### src/rtl/acumulador_com_sinal_if.sv
// Handshake and result bus for the signed window accumulator.
// The accumulator is the slave; the producer/consumer side is the master.
interface acumulador_com_sinal_if;
    logic signed [7:0]  entrada;
    logic               entrada_valida;
    logic               entrada_pronta;
    logic               limpar;
    logic               saida_valida;
    logic               saida_pronta;
    logic signed [11:0] soma;
    logic signed [7:0]  media;
    logic signed [7:0]  saida_sat;
    logic               saturou;
    logic [4:0]         contagem;

    modport slave (
        input  entrada, entrada_valida, limpar, saida_pronta,
        output entrada_pronta, saida_valida, soma, media, saida_sat, saturou, contagem
    );

    modport master (
        output entrada, entrada_valida, limpar, saida_pronta,
        input  entrada_pronta, saida_valida, soma, media, saida_sat, saturou, contagem
    );
endinterface

### src/rtl/acumulador_com_sinal.sv
// Signed window accumulator: sums N_AMOSTRAS signed 8-bit samples, then holds
// sum, floor mean and saturated sum until the consumer takes them.
//
// state      | meaning
// -----------+------------------------------------------------------------
// ACUMULANDO | accepting samples, results track the running sum
// PRONTO     | window complete, results held until saida_pronta or limpar
module acumulador_com_sinal #(
    parameter int N_AMOSTRAS = 4
) (
    input logic clk,
    input logic rst,
    acumulador_com_sinal_if.slave bus
);
    localparam int LOG2_N = $clog2(N_AMOSTRAS);

    generate
        if (N_AMOSTRAS != 2 && N_AMOSTRAS != 4 && N_AMOSTRAS != 8 && N_AMOSTRAS != 16) begin : g_bad_n
            $error("acumulador_com_sinal: N_AMOSTRAS must be 2, 4, 8 or 16");
        end
    endgenerate

    typedef enum logic {
        ACUMULANDO = 1'b0,
        PRONTO     = 1'b1
    } estado_t;

    estado_t            estado_q, estado_d;
    logic signed [11:0] acc_q, acc_d;
    logic [4:0]         cnt_q, cnt_d;
    logic signed [7:0]  media_q, media_d;
    logic signed [7:0]  sat_q, sat_d;
    logic               saturou_q, saturou_d;
    logic signed [11:0] media_larga;

    // Next-state: limpar beats the output handshake, which beats sample accept.
    always_comb begin
        estado_d = estado_q;
        acc_d    = acc_q;
        cnt_d    = cnt_q;
        if (bus.limpar) begin
            estado_d = ACUMULANDO;
            acc_d    = '0;
            cnt_d    = '0;
        end else if (estado_q == PRONTO) begin
            if (bus.saida_pronta) begin
                estado_d = ACUMULANDO;
                acc_d    = '0;
                cnt_d    = '0;
            end
        end else if (bus.entrada_valida) begin
            acc_d = acc_q + 12'(bus.entrada);
            cnt_d = cnt_q + 5'd1;
            if (cnt_q == 5'(N_AMOSTRAS - 1)) begin
                estado_d = PRONTO;
            end
        end
    end

    // Derived results are computed from the next accumulator so they are
    // registered alongside it and never lag the sum by a cycle.
    always_comb begin
        media_larga = acc_d >>> LOG2_N;
        media_d     = media_larga[7:0];
        sat_d       = acc_d[7:0];
        saturou_d   = 1'b0;
        if (acc_d > 12'sd127) begin
            sat_d     = 8'sd127;
            saturou_d = 1'b1;
        end else if (acc_d < -12'sd128) begin
            sat_d     = -8'sd128;
            saturou_d = 1'b1;
        end
    end

    // State and result registers with synchronous reset.
    always_ff @(posedge clk) begin
        if (rst) begin
            estado_q  <= ACUMULANDO;
            acc_q     <= '0;
            cnt_q     <= '0;
            media_q   <= '0;
            sat_q     <= '0;
            saturou_q <= 1'b0;
        end else begin
            estado_q  <= estado_d;
            acc_q     <= acc_d;
            cnt_q     <= cnt_d;
            media_q   <= media_d;
            sat_q     <= sat_d;
            saturou_q <= saturou_d;
        end
    end

    assign bus.entrada_pronta = (estado_q == ACUMULANDO);
    assign bus.saida_valida   = (estado_q == PRONTO);
    assign bus.soma           = acc_q;
    assign bus.media          = media_q;
    assign bus.saida_sat      = sat_q;
    assign bus.saturou        = saturou_q;
    assign bus.contagem       = cnt_q;
endmodule

### src/flat_wrapper.sv
// flat-port wrapper written by rule: the top's interface ports become plain ports
module acumulador_com_sinal_flat 
#(
    parameter int N_AMOSTRAS = 4
)
  (clk, rst, bus_entrada, bus_entrada_valida, bus_limpar, bus_saida_pronta, bus_entrada_pronta, bus_saida_valida, bus_soma, bus_media, bus_saida_sat, bus_saturou, bus_contagem);
  acumulador_com_sinal_if bus_i ();
  input logic clk;
  input logic rst;
  input wire logic [$bits(bus_i.entrada)-1:0] bus_entrada;
  input wire logic [$bits(bus_i.entrada_valida)-1:0] bus_entrada_valida;
  input wire logic [$bits(bus_i.limpar)-1:0] bus_limpar;
  input wire logic [$bits(bus_i.saida_pronta)-1:0] bus_saida_pronta;
  output wire logic [$bits(bus_i.entrada_pronta)-1:0] bus_entrada_pronta;
  output wire logic [$bits(bus_i.saida_valida)-1:0] bus_saida_valida;
  output wire logic [$bits(bus_i.soma)-1:0] bus_soma;
  output wire logic [$bits(bus_i.media)-1:0] bus_media;
  output wire logic [$bits(bus_i.saida_sat)-1:0] bus_saida_sat;
  output wire logic [$bits(bus_i.saturou)-1:0] bus_saturou;
  output wire logic [$bits(bus_i.contagem)-1:0] bus_contagem;
  assign bus_i.entrada = bus_entrada;
  assign bus_i.entrada_valida = bus_entrada_valida;
  assign bus_i.limpar = bus_limpar;
  assign bus_i.saida_pronta = bus_saida_pronta;
  assign bus_entrada_pronta = bus_i.entrada_pronta;
  assign bus_saida_valida = bus_i.saida_valida;
  assign bus_soma = bus_i.soma;
  assign bus_media = bus_i.media;
  assign bus_saida_sat = bus_i.saida_sat;
  assign bus_saturou = bus_i.saturou;
  assign bus_contagem = bus_i.contagem;
  acumulador_com_sinal #(.N_AMOSTRAS(N_AMOSTRAS)) u_core (.clk(clk), .rst(rst), .bus(bus_i));
endmodule
### config.mk
export PLATFORM = asap7
export DESIGN_NAME = acumulador_com_sinal_flat
export DESIGN_NICKNAME = d
export VERILOG_FILES = /design/src/rtl/acumulador_com_sinal_if.sv /design/src/rtl/acumulador_com_sinal.sv /design/src/flat_wrapper.sv
export SDC_FILE = /design/constraint.sdc
export NUM_CORES = 1
export LEC_CHECK = 0
export ABC_AREA = 1
export BUFFER_PORTS_ARGS = -buffer_cell BUFx2_ASAP7_75t_R
export CAP_MARGIN = 0
export CELL_PAD_IN_SITES_DETAIL_PLACEMENT = 0
export CELL_PAD_IN_SITES_GLOBAL_PLACEMENT = 2
export CORE_MARGIN = 1
export CORE_UTILIZATION = 37
export CORNER = TC
export DETAILED_ROUTE_END_ITERATION = 8
export PLACE_DENSITY_LB_ADDON = 0.15
export SETUP_SLACK_MARGIN = 2.0
export SLEW_MARGIN = 20
export SYNTH_ARGS = -nofsm -noshare
export SYNTH_HDL_FRONTEND = slang
export SYNTH_SLANG_ARGS = --single-unit
### constraint.sdc
# times in ps, capacitances in fF
create_clock -name clk -period 875 [get_ports clk]
set_clock_uncertainty 10 [all_clocks]
set_input_delay 43.75 -clock clk [delete_from_list [all_inputs] [get_ports clk]]
set_output_delay 43.75 -clock clk [all_outputs]
set_load 2 [all_outputs]
==> results_dict.tcl, run 1 <==
set metrics [dict create \
    outcome "finished, final reports clean" \
    dp_hpwl_um 527 \
    dr_wl_m4_um 43 \
    cts_inserted_buffers 3 \
    cts_resized 0 \
    netlist_top_cells_area "DFFHQNx1 (25%), NAND2x1 (10%), OAI21x1 (9.3%)" \
    die_area_um2 126 \
    overflow 0 \
    yosysSeqAreaShare_pct 25.0 \
    synth-seq-cells 27 \
    yosysTopAreaCell "DFFHQNx1" \
    required_ps 905 \
    peakVddDrop_uv 901 \
    wl_m3_um 308 \
    reg2reg_depth 11 \
    yosys_warnings 1 \
    grt_max_degree 20 \
    rsz0062_at_grt "false" \
    rows 33 \
    antenna_left 0 \
    first_pass_iters 2 \
    hp-class "in2reg" \
    clkPwrFrac_pct 28.2 \
    postCtsSetupBuffers 0 \
    start_kind "flop" \
    gp_congestion 0.545 \
    routedWlPerCell_um 1.71 \
    initial_core_util_pct 38.4 \
    pwr_density_cell_mw_per_mm2 2700 \
    yosys.cell_types.count 28 \
    fin_tns_setup_ps 0 \
    placed_cells 375 \
    critical_path_class "reg2reg" \
    critPathArrivalTime_ps 430 \
    r2r-end "u_core.bus.saturou" \
    leakage_uw 0.0313 \
    cp_max_fo 8 \
    drc 0 \
    via_per_inst 5.81 \
    min_delay_path_depth 3 \
    fin_crit_ps 400 \
    clock_sinks 27 \
    crit_chain "INVx1, FAx1, INVx1, NAND2x1, AOI21x1, AOI21x1, OAI21x1, XOR2x2, OAI22x1, OAI21x1, NAND2x2" \
    fmax_mhz 2500 \
    final_nets 328 \
    boundaryPins 49 \
    setup_viol_count_final 0 \
    fp.dieW_um 11.2 \
    cp_slowest_cell "DFFHQNx1" \
    hold_buffers 0 \
    die_h_um 11.2 \
    r2r-start "u_core.bus.soma[1]" \
    worst_pin_slew_ps 142 \
    grt_pass1_vias 2166 \
    p_int_uw 66.4 \
    synth_area_um2 31.4 \
    wl_um 648 \
    seqPwrFrac_pct 41.4 \
    endpoint_kind "flop" \
    route.layer.m2.wl_um 276 \
    ctsLongestPathBuffers 2 \
    slew_violations 0 \
    htreeDepth 1 \
    clk_pin_slew_ps 53 \
    synthesis.nets 289 \
    syn_inst 275 \
    final_core_util_pct 44.1 \
    p_comb_share_pct 30.5 \
    final_cells 379 \
    power.switching_uw 31.1 \
    drt-initial-drc-count 18 \
    cts-root-buf "BUFx2" \
    cts_tree "built" \
    min_to "u_core.bus.saida_valida" \
    drive_gt1_share_pct 34.2 \
    core-area_um2 81.8 \
    clkLatencyLatePin_ps 55 \
    slowest_delay_ps 79 \
    finalHoldViolations 0 \
    rrSetupSlack_ps 475 \
    syn_to_final_growth_pct 14.8 \
    synth_top_area_share_pct 25.0 \
    vias 2202 \
    gr-usage-all-layers_pct 6.50 \
    max-cap-violations 0 \
    fin_crit_sh_pct 45.7 \
    diodes 0 \
    max_slew_margin_pct 55.5 \
    switching_share_pct 31.9 \
    holdCritStartpoint "bus_saida_pronta" \
    grt_pass1_wl_um 1030 \
    avgSynthCellArea_um2 0.114 \
    io_buffers 48 \
]
## worst max-delay path by stage
stage | from | to | slack [ps] | cells after the start
final | u_core.bus.soma[1] | u_core.bus.saturou | 475 | 11
after global routing | u_core.bus.soma[1] | u_core.bus.saturou | 457 | 11
after CTS | u_core.bus.soma[1] | u_core.bus.saturou | 474 | 11
after detailed placement | bus_entrada[0] | u_core.bus.saida_sat[3] | 482 | 13
after global placement | bus_entrada[0] | u_core.bus.saida_sat[3] | 488 | 13
after floorplan | u_core.bus.soma[1] | u_core.bus.saturou | 499 | 11
## stage by stage
step                power [uW]  hold slack (ps)  cell area (um2)  setup WS [ps]
floorplan                 66.6             53.1             31.4            499
global placement          72.0             60.0             35.4            488
detailed placement        71.9             60.5             35.4            482
CTS                       98.3             3.99             36.1            474
global route               101             3.64             36.1            457
finish                    97.5             4.55             36.1            475
## layer usage
metal | vias up | track usage [%] | share of wire [%]
M7 | - | 0 | 0
M6 | 0 | 0 | 0
M5 | 0 | 1.61 | 2.8
M4 | 24 | 1.97 | 6.6
M3 | 76 | 13.0 | 48
M2 | 1183 | 15.0 | 43
M1 | 919 | - | -
## cell usage after synthesis (all sizes together)
library cell,number
AOI22,1
DFFHQN,27
AO21,5
AO32,7
OAI22,3
BUF,14
NAND3,3
OAI21,25
XNOR2,9
AND3,7
AND2,16
NOR2,29
OR2,1
FA,1
NAND2,37
XOR2,15
INV,55
OA211,1
OA21,5
NOR3,1
AOI21,13
## cell families (layout without fill, tap and decap cells)
logic type | Yosys count | after routing | synth area share, %
xor+xnor | 24 | 24 | 12.2
buf+inv | 69 | 107 | 12.5
flops | 27 | 27 | 25.0
fa+ha+maj | 1 | 1 | 0.649
simple gates | 94 | 94 | 27.6
compound gates | 60 | 60 | 21.9
## registers in the layout, indices dropped and copies added (netlist names)
name	flops
u_core.bus.soma	5
u_core.bus.contagem	5
u_core.bus.saida_valida	1
u_core.bus.saturou	1
u_core.bus.media	7
u_core.bus.saida_sat	8
## critical path, delay by kind of cell, from the launching register on
| family | cells | cell delay [ps] |
|---|---|---|
| AO/OA/AOI/OAI | 5 | 125 |
| flip-flops | 1 | 79 |
| buffers and inverters | 2 | 48 |
| AND/OR/NAND/NOR | 2 | 46 |
| adder cells (fa/ha/maj) | 1 | 45 |
| XOR/XNOR | 1 | 28 |
## final cells by class
cell class	instances	area [um2]
fill	497	45.7
multi-input combinational	179	19.6
sequential	27	7.87
timing repair buffer	48	3.50
inverter	55	2.51
tap	66	1.92
clock buffer	4	0.656
## power by group through the flow
stage                     combinational, uW  sequential (uW)  clock (uW)
final                                  29.7             40.3        27.4
after global routing                   31.3             40.5        29.1
after CTS                              30.0             40.3        27.9
after detailed placement               29.9             42.0           0
after global placement                 30.0             42.0           0
after floorplan                        24.9             41.6           0
## placed cells by master (no fill, tap or decap), drive strengths merged
| cell type | count |
|---|---|
| NOR2 | 29 |
| OR2 | 1 |
| OAI22 | 3 |
| BUF | 52 |
| AOI22 | 1 |
| AO21 | 5 |
| NAND3 | 3 |
| NAND2 | 37 |
| OA211 | 1 |
| OA21 | 5 |
| NOR3 | 1 |
| XOR2 | 15 |
| FA | 1 |
| AO32 | 7 |
| INV | 55 |
| DFFHQN | 27 |
| AND2 | 16 |
| OAI21 | 25 |
| AOI21 | 13 |
| AND3 | 7 |
| XNOR2 | 9 |
(Power assumes the default switching activity.)
==> inputs of run 2 (changes only) <==
CORE_UTILIZATION = 31   (was 37)
clock period = 325 ps   (was 875 ps; I/O delays follow)
==> run 2 against run 1 <==
  * The flow now finishes with violations (setup timing)
  * Routed wire length up 4.8%
  * Non-clock buffer count increased by 45
  * Register-to-register slack lost 490 ps
  * Count of clock-buffer cells in the layout did not move
  * Cell count rose by 14%
  * Global-route usage fell by 0.73 points
  * Critical path depth rose by 1
  * Critical endpoint is now u_core.bus.saida_sat[6]
==> results_dict.tcl, run 2 (same netlist as run 1, synthesis figures left out) <==
set metrics [dict create \
    max-cap-violations 0 \
    clk_pin_slew_ps 49 \
    endpoint_kind "flop" \
    slew_violations 0 \
    start_kind "flop" \
    overflow 0 \
    grt_pass1_vias 2206 \
    hp-class "in2reg" \
    cp_max_fo 7 \
    finalHoldViolations 0 \
    grt_max_degree 16 \
    htreeDepth 1 \
    rsz0062_at_grt "true" \
    layout_commonest_cell "BUFx2" \
    die_h_um 12.1 \
    fp.dieW_um 12.1 \
    core-area_um2 100 \
    failed_checks "setup timing" \
    outcome "finished, violations left" \
    via_per_inst 5.40 \
    cts_tree "built" \
    pwr_density_cell_mw_per_mm2 6070 \
    final_cell_mix "BUFx2 (54), INVx1 (48), BUFx3 (40)" \
    placed_cells 424 \
    first_pass_iters 3 \
    peakVddDrop_uv 1550 \
    place_ws_ps -24.9 \
    vias 2334 \
    drive_gt1_share_pct 42.7 \
    crit_chain "NOR2x1, FAx1, INVx1, NAND2x1, AOI21x1, AOI21x1, OAI21x1, XOR2x2, OAI22x1, AOI21x1, BUFx6f, OAI21x1" \
    fin_tns_setup_ps -138 \
    max_slew_margin_pct 68.1 \
    critPathArrivalTime_ps 377 \
    slowest_delay_ps 65 \
    fin_crit_sh_pct 106 \
    gp_congestion 0.510 \
    gr-usage-all-layers_pct 5.77 \
    initial_core_util_pct 31.3 \
    worst_pin_slew_ps 102 \
    clkLatencyLatePin_ps 53 \
    required_ps 358 \
    die_area_um2 146 \
    cp_slowest_cell "DFFHQNx1" \
    antenna_left 0 \
    setup_ws_ps -18.5 \
    grt_pass1_wl_um 1090 \
    diodes 0 \
    leakage_uw 0.0379 \
    drc 0 \
    routedWlPerCell_um 1.57 \
    critPathMostFrequentCell "AOI21x1" \
    clock_sinks 27 \
    dp_hpwl_um 578 \
    fin_crit_ps 343 \
    cts_inserted_buffers 3 \
    largest_reg_flops 8 \
    syn_to_final_growth_pct 27.4 \
    ctsLongestPathBuffers 2 \
    final_core_util_pct 39.9 \
    fmax_mhz 2910 \
    final_cells 432 \
    io_buffers 48 \
    worst_hold_slack_ps 1.78 \
    drt-initial-drc-count 26 \
    cts-root-buf "BUFx2" \
    wl_um 679 \
    setup_viol_count_final 8 \
    critical_path_class "reg2reg" \
    rows 37 \
    boundaryPins 49 \
    final_nets 373 \
]
==> run 2: changes by cell type in the layout (fill, tap and decap cells not counted), sizes merged <==
cell / change
BUF: +45
==> run 2: worst paths after layout <==
path,from,endpoint,slack [ps],cells past startpoint
hold / removal,bus_entrada_valida,u_core.bus.soma[0],2,3
hold reg to reg,u_core.bus.contagem[0],u_core.bus.contagem[0],57,1
setup / recovery,u_core.bus.soma[0],u_core.bus.saida_sat[6],-18,12
setup reg to reg,u_core.bus.soma[0],u_core.bus.saida_sat[6],-18,12
==> run 2: layer usage <==
layer,GRT usage (%),vias up,wire (um)
M1,-,1009,-
M2,14.6,1214,308
M3,10.8,85,308
M4,1.46,26,41
M5,1.37,0,20
M6,0,0,0
M7,0,-,0
==> run 2: critical path, delay by kind of cell (launching register included) <==
kind                       cells  cell delay (ps)
DFF                            1               65
buffers and inverters          2               42
and+or+nand+nor                2               39
AOI/OAI and AO/OA              6              105
adders and majority gates      1               39
xor gates and xnor gates       1               29
==> run 2: stage by stage <==
step | instance area (um2) | total power (uW)
after floorplan | 31.5 | 179
after global placement | 39.4 | 205
after detailed placement | 39.4 | 204
after CTS | 39.9 | 245
after global routing | 40.1 | 252
final | 40.1 | 243
==> run 2: final cells by class <==
cell class / instances / area [um2]
clock buffers: 4 / 0.292
fillers: 544 / 60.3
inverters: 55 / 2.52
multi-input cells: 179 / 19.6
flip-flops and latches: 27 / 7.87
well taps: 74 / 2.16
repair buffers: 93 / 7.58
==> run 2: what timing repair did <==
action,in CTS,in global routing
setup buffers,1,1
hold buffers,2,0
gates resized for setup,0,0
pin swaps,5,5
endpoints found under the setup margin,8,10
endpoints found under the hold margin,1,0
==> run 2: power breakdown <==
group / internal [uW] / switching, uW / total [uW] / leakage [uW]
logic: 43.6 / 48.4 / 92.0 / 0.0316
registers: 105 / 3.39 / 108 / 0.00601
clock network: 12.7 / 30.6 / 43.3 / 0.000273
